$ cat src/rtl/sprite_pkg.sv
// Shared types and constants for the sprite renderer.
// Colour, coordinate and palette-index definitions used by every stage.
package sprite_pkg;
    typedef logic [9:0] coord_t;
    typedef logic [3:0] rgb4_t;

    typedef struct packed {
        rgb4_t r;
        rgb4_t g;
        rgb4_t b;
    } rgb_t;

    localparam int H_ACTIVE = 640;
    localparam int V_ACTIVE = 480;
    localparam int IDX_W    = 4;

    localparam logic [IDX_W-1:0] TRANSPARENT_IDX = '0;
endpackage

$ cat src/rtl/sprite_anim_ctrl.sv
// Start-of-frame detect, animation counter and per-frame parameter latch.
// Outputs are the values in force for the current pixel, sof included.
module sprite_anim_ctrl
    import sprite_pkg::*;
#(
    parameter int NUM_FRAMES = 4,
    parameter int ANIM_DIV   = 8,
    parameter int FW         = 2
) (
    input  logic          clk,
    input  logic          rst_n,
    input  coord_t        draw_x,
    input  coord_t        draw_y,
    input  coord_t        sprite_x,
    input  coord_t        sprite_y,
    input  logic [FW-1:0] frame_sel,
    input  logic          anim_en,
    input  logic          flip_h,
    input  logic          enable,
    output coord_t        pos_x,
    output coord_t        pos_y,
    output logic [FW-1:0] frame,
    output logic          flip,
    output logic          vis
);
    localparam logic [FW-1:0] LAST     = FW'(NUM_FRAMES - 1);
    localparam logic [7:0]    VID_LAST = 8'(ANIM_DIV - 1);

    coord_t        x_q, x_d, y_q, y_d;
    logic [FW-1:0] frame_q, frame_d, sel_clamped;
    logic [7:0]    vid_q, vid_d;
    logic          flip_q, flip_d, vis_q, vis_d;
    logic          sof;

    assign sof = (draw_x == '0) && (draw_y == '0);

    always_comb begin
        x_d         = x_q;
        y_d         = y_q;
        frame_d     = frame_q;
        vid_d       = vid_q;
        flip_d      = flip_q;
        vis_d       = vis_q;
        sel_clamped = (32'(frame_sel) >= 32'(NUM_FRAMES)) ? LAST : frame_sel;
        if (!anim_en) vid_d = '0;
        if (sof) begin
            x_d    = sprite_x;
            y_d    = sprite_y;
            flip_d = flip_h;
            vis_d  = enable;
            if (!anim_en) begin
                frame_d = sel_clamped;
            end else if (vid_q == VID_LAST) begin
                vid_d   = '0;
                frame_d = (frame_q == LAST) ? '0 : frame_q + FW'(1);
            end else begin
                vid_d = vid_q + 8'd1;
            end
        end
    end

    always_ff @(posedge clk or negedge rst_n) begin
        if (!rst_n) begin
            x_q     <= '0;
            y_q     <= '0;
            frame_q <= '0;
            vid_q   <= '0;
            flip_q  <= 1'b0;
            vis_q   <= 1'b0;
        end else begin
            x_q     <= x_d;
            y_q     <= y_d;
            frame_q <= frame_d;
            vid_q   <= vid_d;
            flip_q  <= flip_d;
            vis_q   <= vis_d;
        end
    end

    // The sof pixel already sees the freshly latched values.
    assign pos_x = x_d;
    assign pos_y = y_d;
    assign frame = frame_d;
    assign flip  = flip_d;
    assign vis   = vis_d;
endmodule

$ cat src/rtl/sprite_palette.sv
// Combinational 16-entry palette from index to 4-bit RGB.
module sprite_palette
    import sprite_pkg::*;
(
    input  logic [IDX_W-1:0] idx,
    output rgb_t             rgb
);
    assign rgb.r = idx;
    assign rgb.g = ~idx;
    assign rgb.b = {idx[1:0], idx[3:2]};
endmodule

$ cat src/rtl/sprite_rom.sv
// Synchronous one-cycle sprite texel ROM; content is a per-instance
// procedural pattern keyed by frame, row, column and SALT.
module sprite_rom
    import sprite_pkg::*;
#(
    parameter int AW       = 12,
    parameter int SPRITE_W = 32,
    parameter int SPRITE_H = 32,
    parameter int SALT     = 5
) (
    input  logic             clk,
    input  logic [AW-1:0]    addr,
    output logic [IDX_W-1:0] idx
);
    logic [IDX_W-1:0] idx_q, idx_d;
    int               a, t;

    always_comb begin
        a     = 32'(addr);
        t     = (a % SPRITE_W) + 2 * ((a / SPRITE_W) % SPRITE_H)
              + 4 * (a / (SPRITE_W * SPRITE_H)) + SALT;
        idx_d = IDX_W'(t);
    end

    always_ff @(posedge clk) begin
        idx_q <= idx_d;
    end

    assign idx = idx_q;
endmodule

$ cat src/rtl/sprite_blitter.sv
// Positioned, scaled, animated sprite renderer for the VGA pipeline.
// Three-stage pipe: address/inside, ROM read, palette and output register.
module sprite_blitter
    import sprite_pkg::*;
#(
    parameter int SPRITE_W   = 32,
    parameter int SPRITE_H   = 32,
    parameter int SCALE_LOG2 = 1,
    parameter int NUM_FRAMES = 4,
    parameter int ANIM_DIV   = 8,
    parameter int ROM_SALT   = 5,
    localparam int FW = (NUM_FRAMES > 1) ? $clog2(NUM_FRAMES) : 1
) (
    input  logic          vga_clk,
    input  logic          reset_n,
    input  coord_t        DrawX,
    input  coord_t        DrawY,
    input  logic          blank,
    input  coord_t        sprite_x,
    input  coord_t        sprite_y,
    input  logic [FW-1:0] frame_sel,
    input  logic          anim_en,
    input  logic          flip_h,
    input  logic          enable,
    output rgb4_t         red,
    output rgb4_t         green,
    output rgb4_t         blue,
    output logic          hit
);
    localparam int AW     = $clog2(NUM_FRAMES * SPRITE_W * SPRITE_H);
    localparam int CW     = $clog2(SPRITE_W);
    localparam int RW     = $clog2(SPRITE_H);
    localparam int FOOT_W = SPRITE_W << SCALE_LOG2;
    localparam int FOOT_H = SPRITE_H << SCALE_LOG2;

    coord_t           pos_x, pos_y;
    logic [FW-1:0]    frame;
    logic             flip, vis;
    logic [10:0]      ex, ey, px, py, dx, dy;
    logic [CW-1:0]    col;
    logic [RW-1:0]    row;
    logic             in_d;
    logic [AW-1:0]    addr_d;
    logic [AW-1:0]    s1_addr_q;
    logic             s1_in_q, s1_blank_q, s2_in_q, s2_blank_q;
    logic [IDX_W-1:0] rom_idx;
    rgb_t             pal, out_q, out_d;
    logic             hit_q, hit_d;

    sprite_anim_ctrl #(
        .NUM_FRAMES(NUM_FRAMES),
        .ANIM_DIV  (ANIM_DIV),
        .FW        (FW)
    ) u_ctrl (
        .clk      (vga_clk),
        .rst_n    (reset_n),
        .draw_x   (DrawX),
        .draw_y   (DrawY),
        .sprite_x (sprite_x),
        .sprite_y (sprite_y),
        .frame_sel(frame_sel),
        .anim_en  (anim_en),
        .flip_h   (flip_h),
        .enable   (enable),
        .pos_x    (pos_x),
        .pos_y    (pos_y),
        .frame    (frame),
        .flip     (flip),
        .vis      (vis)
    );

    // 11-bit compares keep a sprite parked near 1023 from wrapping to 0.
    always_comb begin
        ex     = {1'b0, DrawX};
        ey     = {1'b0, DrawY};
        px     = {1'b0, pos_x};
        py     = {1'b0, pos_y};
        dx     = ex - px;
        dy     = ey - py;
        in_d   = vis
               && (ex >= px) && (ex < px + 11'(FOOT_W))
               && (ey >= py) && (ey < py + 11'(FOOT_H))
               && (DrawX < 10'(H_ACTIVE)) && (DrawY < 10'(V_ACTIVE));
        col    = CW'(dx >> SCALE_LOG2);
        row    = RW'(dy >> SCALE_LOG2);
        if (flip) col = CW'(SPRITE_W - 1) - col;
        addr_d = '0;
        if (in_d) begin
            addr_d = AW'(frame) * AW'(SPRITE_W * SPRITE_H)
                   + AW'(row) * AW'(SPRITE_W) + AW'(col);
        end
    end

    always_ff @(posedge vga_clk or negedge reset_n) begin
        if (!reset_n) begin
            s1_addr_q  <= '0;
            s1_in_q    <= 1'b0;
            s1_blank_q <= 1'b0;
            s2_in_q    <= 1'b0;
            s2_blank_q <= 1'b0;
        end else begin
            s1_addr_q  <= addr_d;
            s1_in_q    <= in_d;
            s1_blank_q <= blank;
            s2_in_q    <= s1_in_q;
            s2_blank_q <= s1_blank_q;
        end
    end

    sprite_rom #(
        .AW      (AW),
        .SPRITE_W(SPRITE_W),
        .SPRITE_H(SPRITE_H),
        .SALT    (ROM_SALT)
    ) u_rom (
        .clk (vga_clk),
        .addr(s1_addr_q),
        .idx (rom_idx)
    );

    sprite_palette u_pal (
        .idx(rom_idx),
        .rgb(pal)
    );

    always_comb begin
        hit_d = s2_blank_q && s2_in_q && (rom_idx != TRANSPARENT_IDX);
        out_d = hit_d ? pal : '0;
    end

    always_ff @(posedge vga_clk or negedge reset_n) begin
        if (!reset_n) begin
            out_q <= '0;
            hit_q <= 1'b0;
        end else begin
            out_q <= out_d;
            hit_q <= hit_d;
        end
    end

    assign red   = out_q.r;
    assign green = out_q.g;
    assign blue  = out_q.b;
    assign hit   = hit_q;
endmodule

$ cat config.mk
export PLATFORM = asap7
export DESIGN_NAME = sprite_blitter
export DESIGN_NICKNAME = d
export VERILOG_FILES = /design/src/rtl/sprite_pkg.sv /design/src/rtl/sprite_anim_ctrl.sv /design/src/rtl/sprite_palette.sv /design/src/rtl/sprite_rom.sv /design/src/rtl/sprite_blitter.sv
export SDC_FILE = /design/constraint.sdc
export NUM_CORES = 1
export LEC_CHECK = 0
export CAP_MARGIN = 30
export CORE_MARGIN = 1.2
export CORE_UTILIZATION = 50
export CORNER = WC
export CTS_BUF_LIST = BUFx8_ASAP7_75t_R BUFx16f_ASAP7_75t_R
export DETAILED_ROUTE_END_ITERATION = 12
export DONT_BUFFER_PORTS = 1
export GPL_ROUTABILITY_DRIVEN = 0
export PLACE_DENSITY = 0.68
export SYNTH_ARGS = -nofsm -noshare
export SYNTH_HDL_FRONTEND = slang
export SYNTH_SLANG_ARGS = --single-unit
$ cat constraint.sdc
# times in ps, capacitances in fF
create_clock -name vga_clk -period 1730 [get_ports vga_clk]
set_input_delay 173 -clock vga_clk [delete_from_list [all_inputs] [get_ports vga_clk]]
set_output_delay 173 -clock vga_clk [all_outputs]
set_load 3 [all_outputs]
==> results of run 1 <==
## power by group
part           leakage [µW]  internal, µW  total [µW]  switching (µW)
registers             0.135          21.5        21.8          0.0773
logic                 0.441          2.44        5.54            2.66
clock network        0.0383          16.2        28.3            12.1
## flip-flops by register name, indices dropped and copies added (netlist names), 2 cells and up
signal,cells
u_ctrl.x_q,10
u_ctrl.y_q,10
s1_addr_q,9
u_ctrl.vid_q,8
green,4
u_rom.idx,4
blue,3
u_ctrl.frame_q,2
## per-layer routing
metal / vias up / global-route usage, % / routed length [µm]
M2: 2017 / 15.4 / 351
M1: 1380 / - / -
M4: 44 / 4.43 / 120
M5: 0 / 2.55 / 48
M3: 205 / 16.6 / 536
M6: 0 / 0 / 0
M7: - / 0 / 0
## worst paths after layout
kind,startpoint,depth (start not counted),endpoint
worst max register to register,u_ctrl.x_q[0]$_DFF_PN0_,12,s1_addr_q[7]$_DFF_PN0_
min in group asynchronous,reset_n,0,u_ctrl.vid_q[2]$_DFF_PN0_
worst min register to register,s1_blank_q$_DFF_PN0_,1,s2_blank_q$_DFF_PN0_
worst max-delay path,DrawY[1],16,s1_addr_q[7]$_DFF_PN0_
worst min-delay path,s1_blank_q$_DFF_PN0_,1,s2_blank_q$_DFF_PN0_
max in group asynchronous,reset_n,0,s2_blank_q$_DFF_PN0_
## logic make-up after synthesis
logic type               count (synthesis)  share of synthesized area, %
buffers and inverters                   84                          8.51
adder cells (fa/ha/maj)                 12                          3.49
flip-flops                              58                          39.0
other                                    1                        0.0788
AND/OR/NAND/NOR                        142                          24.1
XOR/XNOR                                27                          7.80
AO/OA/AOI/OAI                           81                          17.0
## worst max-delay path, delay by kind of cell
kind                       cells  cell delay [ps]
AOI/OAI and AO/OA              5              188
adders and majority gates      2              111
and+or+nand+nor                7              457
buffers and inverters          2              125
## synthesized netlist by cell type
| cell | count | share of area, % |
|---|---|---|
| AO31x2 | 1 | 0.42 |
| TIEHIx1 | 1 | 0.079 |
| BUFx2 | 26 | 3.4 |
| XOR2x2 | 4 | 1.2 |
| AOI22x1 | 3 | 0.79 |
| AND2x4 | 1 | 0.26 |
| AND4x2 | 9 | 1.9 |
| AND2x2 | 15 | 2.4 |
| OR5x1 | 1 | 0.21 |
| FAx1 | 5 | 1.8 |
| AO22x1 | 2 | 0.47 |
| BUFx3 | 1 | 0.16 |
| OR2x2 | 7 | 1.1 |
| AND3x1 | 20 | 3.2 |
| INVx3 | 1 | 0.13 |
| OA21x2 | 20 | 3.7 |
| AO221x1 | 6 | 1.6 |
| OR3x1 | 21 | 3.3 |
| OR4x1 | 9 | 1.7 |
| INVx2 | 1 | 0.11 |
| AO32x1 | 3 | 0.63 |
| DFFHQNx1 | 4 | 2.1 |
| NAND2x1 | 19 | 3.0 |
| INVx1 | 53 | 4.2 |
| NOR2x1 | 24 | 3.8 |
| OA211x2 | 10 | 2.1 |
| AOI21x1 | 3 | 0.63 |
| DFFASRHQNx1 | 54 | 37 |
| MAJx2 | 7 | 1.7 |
| OAI21x1 | 10 | 2.1 |
| NAND3x1 | 2 | 0.58 |
| AO21x1 | 17 | 2.7 |
| AND4x1 | 12 | 2.2 |
| OAI22x1 | 3 | 0.79 |
| BUFx6f | 2 | 0.53 |
| NOR3x1 | 2 | 0.58 |
| XNOR2x2 | 23 | 6.6 |
| OA31x2 | 3 | 1.2 |
## per-stage QoR
stage | hold slack (ps) | worst slack [ps]
after floorplan | 67.2 | 764
after global placement | 68.3 | 656
after detailed placement | 68.3 | 644
after CTS | 64.3 | 716
after global routing | 61.3 | 679
final | 66.2 | 710
## cell usage in the layout, fill, tap and decap left out, drive strengths merged
cell | synthesis | layout
AO32 | 3 | 3
BUF | 29 | 12
AND3 | 20 | 20
AO31 | 1 | 1
AO221 | 6 | 6
OA31 | 3 | 3
NAND2 | 19 | 19
INV | 55 | 61
AND2 | 16 | 16
OR4 | 9 | 9
OR3 | 21 | 21
AND4 | 21 | 21
AO22 | 2 | 2
XOR2 | 4 | 4
OR5 | 1 | 1
NOR3 | 2 | 2
TIEHI | 1 | 54
OR2 | 7 | 7
OAI22 | 3 | 3
MAJ | 7 | 7
XNOR2 | 23 | 23
NAND3 | 2 | 2
DFFHQN | 4 | 4
NOR2 | 24 | 24
OA211 | 10 | 10
FA | 5 | 5
DFFASRHQN | 54 | 54
AO21 | 17 | 17
OA21 | 20 | 20
AOI22 | 3 | 3
AOI21 | 3 | 3
OAI21 | 10 | 10
## layout make-up
class / count / area [µm²]
multi-input combinational: 262 / 29.1
timing repair buffer: 2 / 0.146
clock inverter: 6 / 0.394
clock buffer: 10 / 1.75
tap: 76 / 2.22
tie: 54 / 2.36
sequential: 58 / 21.6
inverter: 55 / 2.45
fill: 596 / 47.4
==> run_results.csv, run 1 <==
group,metric,value,unit
sta,drv_slew,0,
grt,overflow,0,
synth,synth_area,55.5,µm²
layout,utilization,55.9,%
layout,finalNonFillerCells,523,
clock_network,cts_sinks,58,
floorplanning,io_pins,61,
floorplanning,rows,38,
synth,syn_inst,405,
synth,yosys.cell_types.count,38,
sta,setup_tns,0,ps
clock_network,clk_pin_slew,20,ps
synth,syn_avg_cell_area,0.137,µm²
sta,setup_viol,0,
grt,grt_pass1_wl,1680,µm
clock_network,cts_resized,0,
worst_setup_path,arrival,1060,ps
synth,ys.warnings.count,1,
synth,synth.yosys.seq_area_share,39.0,%
worst_setup_path,path_cells,"OR4x1 -> NOR3x1 -> NAND2x1 -> BUFx2 -> NAND2x1 -> OA21x2 -> NAND2x1 -> FAx1 -> INVx1 -> FAx1 -> AOI22x1 -> AO31x2 -> OA211x2 -> OAI22x1 -> AND4x1 -> AND4x2",
placed_design,place_hpwl,820,µm
worst_setup_path,max_stage_delay,98,ps
placed_design,port_buffers,0,
grt,grt_start_max_net_pins,55,
layout,area_growth,8.20,%
routing,drt-vias-per-instance,6.97,
layout,final_nets,495,
sta,tightest_slew,167,ps
floorplanning,dieArea,167,µm²
clock_network,tritoncts,"built",
grt,grt_pass1_vias,3422,
sta,fmax,981,MHz
worst_setup_path,required,1770,ps
synth,synth-seq-cells,58,
floorplanning,initial_core_util,51.6,%
routing,drt_wl_total,1060,µm
hold_path,hold_path.class,"reg -> reg",
layout,drive_above_1_share,26.6,%
routing,first_pass_iters,2,
sta,period_needed,1020,ps
worst_setup_path,reg2reg_slack,1070,ps
routing,wl_per_cell,2.02,µm
worst_setup_path,crit_slowest_cell,"NAND2x1",
floorplanning,core,107,µm²
clock_network,cts_buffer_depth,2,
grt,grtUsageTotal,7.95,%
placed_design,dp.cells,507,
sta,skew,5.14,ps
placed_design,place_area,57.9,µm²
clock_network,htree_levels,3,
worst_setup_path,start_kind,"input pin",
routing,first_iter_violations,101,
power,finalPower,55.6,µW
sta,rsz0062_at_grt,"false",
sta,maxSlewHeadroom,47.7,%
worst_setup_path,worstSetupPathType,"in -> reg",
outcome,status,"finished, final reports clean",
routing,num_vias,3646,
clock_network,cts_root_buf,"BUFx8",
clock_network,cts_made_buffers,9,
routing,drc,0,
worst_setup_path,crit_top_cell,"NAND2x1",
power,peakVddDrop,0.612,mV
power,power.leakage,0.614,µW
worst_setup_path,worst-path-max-fanout,15,
layout,fin_area,60.1,µm²
layout,antenna_cells,0,
sta,hold_viol_final,0,
power,powerDensity,925,nW/µm²
clock_network,cts_hold_buf,0,
floorplanning,die_y,12.9,µm
floorplanning,die_w,12.9,µm
clock_network,post-cts-setup-buffers,0,
worst_setup_path,endpoint_kind,"register",
routing,ant_nets,0,
run,max_cap_viol_count,0,
sta,fin_crit_sh,59.0,%
clock_network,clk_latency,75,ps
(Power assumes the default switching activity.)
==> run 2: changes to the inputs <==
Settings changed: ABC_AREA set to 1, PLACE_DENSITY 0.68 to 0.7.
Clock period 1730 ps to 834 ps, I/O delays scaled along.
==> run 2 against run 1 <==
Against the previous run:
- register-to-register slack worse by 780 ps
- clock skew down 0.75 ps
- via count up 9.8%
- combinational power up 150%
==> run_results.csv, run 2 <==
group,metric,value,unit
routing,first_pass_iters,4,
sta,fmax,1570,MHz
floorplanning,rows,41,
routing,drc,0,
synth,synth.most_common_cell,"INVx1",
synth,synthTopCellsByCount,"85 x INVx1, 69 x NAND2x1, 54 x DFFASRHQNx1",
worst_setup_path,worstSetupPathType,"in -> reg",
placed_design,port_buffers,0,
grt,grt_start_max_net_pins,55,
hold_path,hold_path.class,"in -> reg",
outcome,status,"finished, final reports clean",
floorplanning,die_w,13.7,µm
routing,dr_wl_m3,561,µm
layout,antenna_cells,0,
worst_setup_path,start_kind,"input pin",
placed_design,place_hpwl,906,µm
power,intPower,92.7,µW
synth,async_flop_share,93.1,%
worst_setup_path,worst-path-max-fanout,22,
synth,yosysTopAreaCellShare,32.2,%
sta,hold_ws,4.77,ps
floorplanning,io_pins,61,
synth,ys.warnings.count,1,
sta,drv_slew,0,
layout,drive_above_1_share,16.6,%
routing,drt-vias-per-instance,6.36,
worst_setup_path,path_buf_inv,2,
power,power_frac_comb,10.5,%
floorplanning,dieArea,187,µm²
synth,yosys.cell_types.count,37,
power,netSwitchingFraction,28.6,%
layout,final_common_cell,"INVx1",
power,p_seq_share,34.0,%
layout,reg_top3,"u_ctrl.x_q: 10 flops, u_ctrl.y_q: 10 flops, s1_addr_q: 9 flops",
synth,syn_inst,489,
synth,synth_ff_type,"DFFASRHQNx1",
worst_setup_path,arrival,676,ps
placed_design,place_ws,113,ps
grt,grtUsageTotal,7.90,%
clock_network,clk_latency,76,ps
sta,layout_setup_ws,198,ps
synth,syn_avg_cell_area,0.130,µm²
layout,num-fill-cells,669,
routing,routed-wl-m4,109,µm
sta,setup_viol,0,
clock_network,cts_made_buffers,9,
synth,synthTopCellsByArea,"DFFASRHQNx1 32%, NAND2x1 9.5%, AOI21x1 6.6%, NOR2x1 6.5%, OAI21x1 5.9%",
synth,synth_area,63.5,µm²
worst_setup_path,required,874,ps
clock_network,clk_pin_slew,22,ps
layout,final_cell_mix,"85 x INVx1, 69 x NAND2x1, 54 x DFFASRHQNx1, 54 x TIEHIx1, 47 x NOR2x1",
clock_network,cts_sinks,58,
power,p_clk_share,55.5,%
sta,fin_crit_sh,76.2,%
worst_setup_path,cp_top_family,"simple AND/OR/NAND/NOR gates",
clock_network,htree_levels,3,
routing,wl_per_cell,1.77,µm
power,power.leakage,0.694,µW
sta,setup_tns,0,ps
clock_network,cts_root_buf,"BUFx8",
routing,drt_wl_total,1110,µm
clock_network,post-cts-setup-buffers,0,
floorplanning,die_y,13.7,µm
grt,grt_pass1_vias,3937,
sta,skew,4.39,ps
sta,tightest_slew,133,ps
synth,synth.yosys.seq_area_share,34.1,%
power,p_switching,37.4,µW
synth,synth-seq-cells,58,
worst_setup_path,crit_top_cell,"NAND2x2",
routing,first_iter_violations,61,
worst_setup_path,max_stage_delay,79,ps
power,peakVddDrop,1.93,mV
floorplanning,core,124,µm²
floorplanning,initial_core_util,51.3,%
routing,num_vias,4004,
routing,highest_layer,"M5",
routing,ant_nets,0,
layout,area_growth,10.0,%
sta,maxSlewHeadroom,58.3,%
worst_setup_path,endpoint_kind,"register",
power,powerDensity,1870,nW/µm²
clock_network,cts_buffer_depth,2,
clock_network,tritoncts,"built",
routing,drt-m2-wl,374,µm
layout,final_nets,596,
grt,overflow,0,
run,max_cap_viol_count,0,
worst_setup_path,crit_slowest_cell,"BUFx3",
sta,period_needed,636,ps
sta,rsz0062_at_grt,"false",
worst_setup_path,path_cells,"NOR2x1 -> NAND2x1 -> NOR2x2 -> INVx4 -> NOR2x2 -> BUFx3 -> NAND2x1 -> NAND2x2 -> NAND2x2 -> OAI21x1 -> AND3x1 -> OAI21x1 -> NOR2x1 -> NAND2x2 -> NOR3x1",
grt,grt_pass1_wl,1840,µm
synth,yosys.area.top_type,"DFFASRHQNx1",
sta,hold_viol_final,0,
-- run 2: layer usage --
metal / vias to the layer above / track usage [%]
M6: 0 / 0
M7: - / 0
M3: 198 / 16.4
M5: 0 / 3.54
M1: 1567 / -
M2: 2183 / 15.7
M4: 56 / 3.20
-- run 2: worst reg2reg max path: cells and delay by family, from the launching register on --
kind	cells	stage delay, ps
AND/OR/NAND/NOR	5	154
flip-flops	1	87
buffers and inverters	2	63
adder cells (fa/ha/maj)	2	82
AO/OA/AOI/OAI	4	125
-- run 2: cells by family after synthesis --
family                     share of synthesized area, %
AOI/OAI and AO/OA                                  17.5
xor gates and xnor gates                           5.05
adders and majority gates                          1.81
buffers and inverters                              9.10
DFF                                                34.1
other                                            0.0689
and+or+nand+nor                                    32.3
-- run 2: final timing paths --
check	startpoint	to	slack, ps	cells after the start
max reg2reg	u_ctrl.x_q[0]$_DFF_PN0_	s1_addr_q[11]$_DFF_PN0_	291	13
min reg2reg	s1_blank_q$_DFF_PN0_	s2_blank_q$_DFF_PN0_	67	1
min	anim_en	u_ctrl.vid_q[6]$_DFF_PN0_	5	1
max in group asynchronous	reset_n	u_ctrl.x_q[7]$_DFF_PN0_	777	1
max	DrawY[2]	s1_addr_q[11]$_DFF_PN0_	198	15
min in group asynchronous	reset_n	blue[2]$_DFF_PN0_	18	1
-- run 2: area by class of cell --
class / instances / area [µm²] / share of cell area [%]
sequential: 58 / 21.6 / 31.0
tap: 82 / 2.39 / 3.42
multi-input combinational: 325 / 36.0 / 51.6
timing repair buffer: 7 / 0.627 / 0.898
tie: 54 / 2.36 / 3.38
clock buffer: 11 / 2.22 / 3.17
clock inverter: 5 / 0.671 / 0.960
inverter: 88 / 3.92 / 5.61
-- run 2: repair_timing --
item,4_1_cts,5_1_grt
hold buffers,2,1
setup endpoints to repair,0,0
hold endpoints to repair,55,2
-- run 2: power groups by stage --
| stage | Sequential, µW | Combinational, µW | Clock (µW) |
|---|---|---|---|
| global placement | 45.5 | 12.1 | 0 |
| floorplan | 45.5 | 11.9 | 0 |
| global route | 44.4 | 14.6 | 76.0 |
| CTS | 44.4 | 13.7 | 73.9 |
| detailed placement | 45.5 | 12.2 | 0 |
| finish | 44.4 | 13.7 | 72.6 |
-- run 2: through the flow --
step | cell area, µm² | total power [µW] | util (%) | std cells
global route | 69.9 | 135 | 56.5 | 630
finish | 69.9 | 131 | 56.5 | 630
global placement | 66.6 | 57.7 | 53.9 | 611
detailed placement | 66.6 | 57.7 | 53.9 | 611
floorplan | 65.8 | 57.4 | - | 542
CTS | 69.8 | 132 | 56.4 | 629
==> run 3: changes to the inputs <==
Settings changed: PLACE_DENSITY 0.7 to 0.68.
Clock period 834 ps to 619 ps, I/O delays scaled along.
==> run 3 against run 2 <==
Against the previous run:
- first-iteration DRC count down 18%
- hold slack improved by 2.1 ps
- final cell count increased by 7.5%
- register-to-register slack worse by 200 ps
- critical endpoint is now s1_addr_q[10]$_DFF_PN0_
==> run_results.csv, run 3 (synthesis results as in run 2) <==
group,metric,value,unit
grt,grt_pass1_vias,4122,
grt,overflow,0,
sta,setup_viol,0,
routing,first_pass_iters,3,
layout,num-fill-cells,681,
routing,wl_per_cell,1.71,µm
sta,layout_setup_ws,38.4,ps
clock_network,cts_made_buffers,9,
power,peakVddDrop,2.43,mV
layout,reg_top3,"u_ctrl.x_q: 10 flops, u_ctrl.y_q: 10 flops, s1_addr_q: 9 flops",
sta,rsz0062_at_grt,"false",
routing,drc,0,
floorplanning,dieArea,187,µm²
clock_network,clk_latency,75,ps
layout,final_cell_mix,"85 x INVx1, 68 x NAND2x1, 54 x DFFASRHQNx1, 54 x TIEHIx1, 47 x NOR2x1",
clock_network,clk_pin_slew,22,ps
clock_network,cts_sinks,58,
routing,drt_wl_total,1160,µm
hold_path,hold_path.class,"in -> reg",
layout,final_nets,643,
worst_setup_path,start_kind,"input pin",
grt,grt_start_max_net_pins,55,
outcome,status,"finished, final reports clean",
clock_network,htree_levels,3,
floorplanning,rows,41,
placed_design,place_ws,-43.2,ps
clock_network,cts_buffer_depth,2,
placed_design,dp.cells,653,
power,finalPower,179,µW
sta,hold_viol_final,0,
worst_setup_path,arrival,621,ps
sta,maxSlewHeadroom,62.4,%
worst_setup_path,required,659,ps
worst_setup_path,endpoint_kind,"register",
placed_design,port_buffers,0,
sta,fmax,1720,MHz
placed_design,place_hpwl,953,µm
sta,drv_slew,0,
sta,period_needed,581,ps
clock_network,cts_root_buf,"BUFx8",
floorplanning,die_y,13.7,µm
clock_network,tritoncts,"built",
run,max_cap_viol_count,0,
worst_setup_path,worst-path-max-fanout,13,
clock_network,post-cts-setup-buffers,0,
layout,final_common_cell,"INVx1",
floorplanning,die_w,13.7,µm
layout,area_growth,16.2,%
grt,grt_pass1_wl,1910,µm
worst_setup_path,worstSetupPathType,"in -> reg",
layout,finalNonFillerCells,677,
power,powerDensity,2430,nW/µm²
routing,num_vias,4158,
layout,drive_above_1_share,23.4,%
floorplanning,initial_core_util,51.3,%
routing,ant_nets,0,
routing,first_iter_violations,50,
floorplanning,core,124,µm²
layout,antenna_cells,0,
grt,grtUsageTotal,8.10,%
routing,drt-vias-per-instance,6.14,
sta,tightest_slew,120,ps
floorplanning,io_pins,61,
power,power.leakage,0.802,µW
sta,skew,4.14,ps
sta,fin_crit_sh,93.8,%
==> run 3: report_power, final <==
group          internal (µW)  switching [µW]
sequential              59.6          0.0424
combinational           7.14            12.1
clock                   62.0            37.2
total                    129            49.3
==> run 3: worst paths after layout <==
kind	startpoint	endpoint	slack, ps	cells past startpoint
max in group asynchronous	reset_n	u_ctrl.y_q[9]$_DFF_PN0_	556	2
setup / recovery	DrawY[8]	s1_addr_q[10]$_DFF_PN0_	38	13
setup reg to reg	u_ctrl.x_q[0]$_DFF_PN0_	s1_addr_q[10]$_DFF_PN0_	90	13
hold / removal	sprite_x[7]	u_ctrl.x_q[7]$_DFF_PN0_	7	2
hold reg to reg	s1_blank_q$_DFF_PN0_	s2_blank_q$_DFF_PN0_	66	1
min in group asynchronous	reset_n	green[0]$_DFF_PN0_	21	2
==> run 3: timing repair <==
| item | 4_1_cts | 5_1_grt |
|---|---|---|
| hold buffers | 8 | 0 |
| endpoints found under the hold margin | 64 | 0 |
| setup endpoints to repair | 0 | 0 |
==> run 3: final cells by class <==
cell class	instances	area, µm²	share of cell area, %
repair buffers	54	4.64	6.29
clock inverters	4	0.321	0.435
inverters	88	3.92	5.32
multi-input cells	325	36.1	48.9
flip-flops and latches	58	21.6	29.3
tie cells	54	2.36	3.20
well taps	82	2.39	3.24
clock buffers	12	2.39	3.24
==> run 3: worst max-delay path: stages <==
cell	delay, ps
NOR2x1	12
NAND2x1	43
NOR3x2	47
BUFx3	59
AO21x1	47
AO21x1	39
FAx1	60
FAx1	61
NAND3x1	41
NAND2x1	21
NAND3x1	38
NAND3x2	53
NOR3x1	29
==> run 3: layer usage <==
metal | track usage, % | routed length (µm) | share of wire (%)
M2 | 15.6 | 391 | 34
M3 | 17.4 | 593 | 51
M4 | 3.57 | 115 | 9.9
M5 | 3.05 | 59 | 5.1
M6 | 0 | 0 | 0
M7 | 0 | 0 | 0
==> run 3: metrics by stage <==
step                utilization [%]  hold WS [ps]  setup TNS (ps)  area, µm²
finish                         59.6          6.92               0       73.7
global route                   59.6          5.38               0       73.7
CTS                            59.6          5.92               0       73.7
detailed placement             56.9          35.0            -399       70.3
global placement               56.9          35.4            -271       70.3
floorplan                         -          33.7            -635       66.3
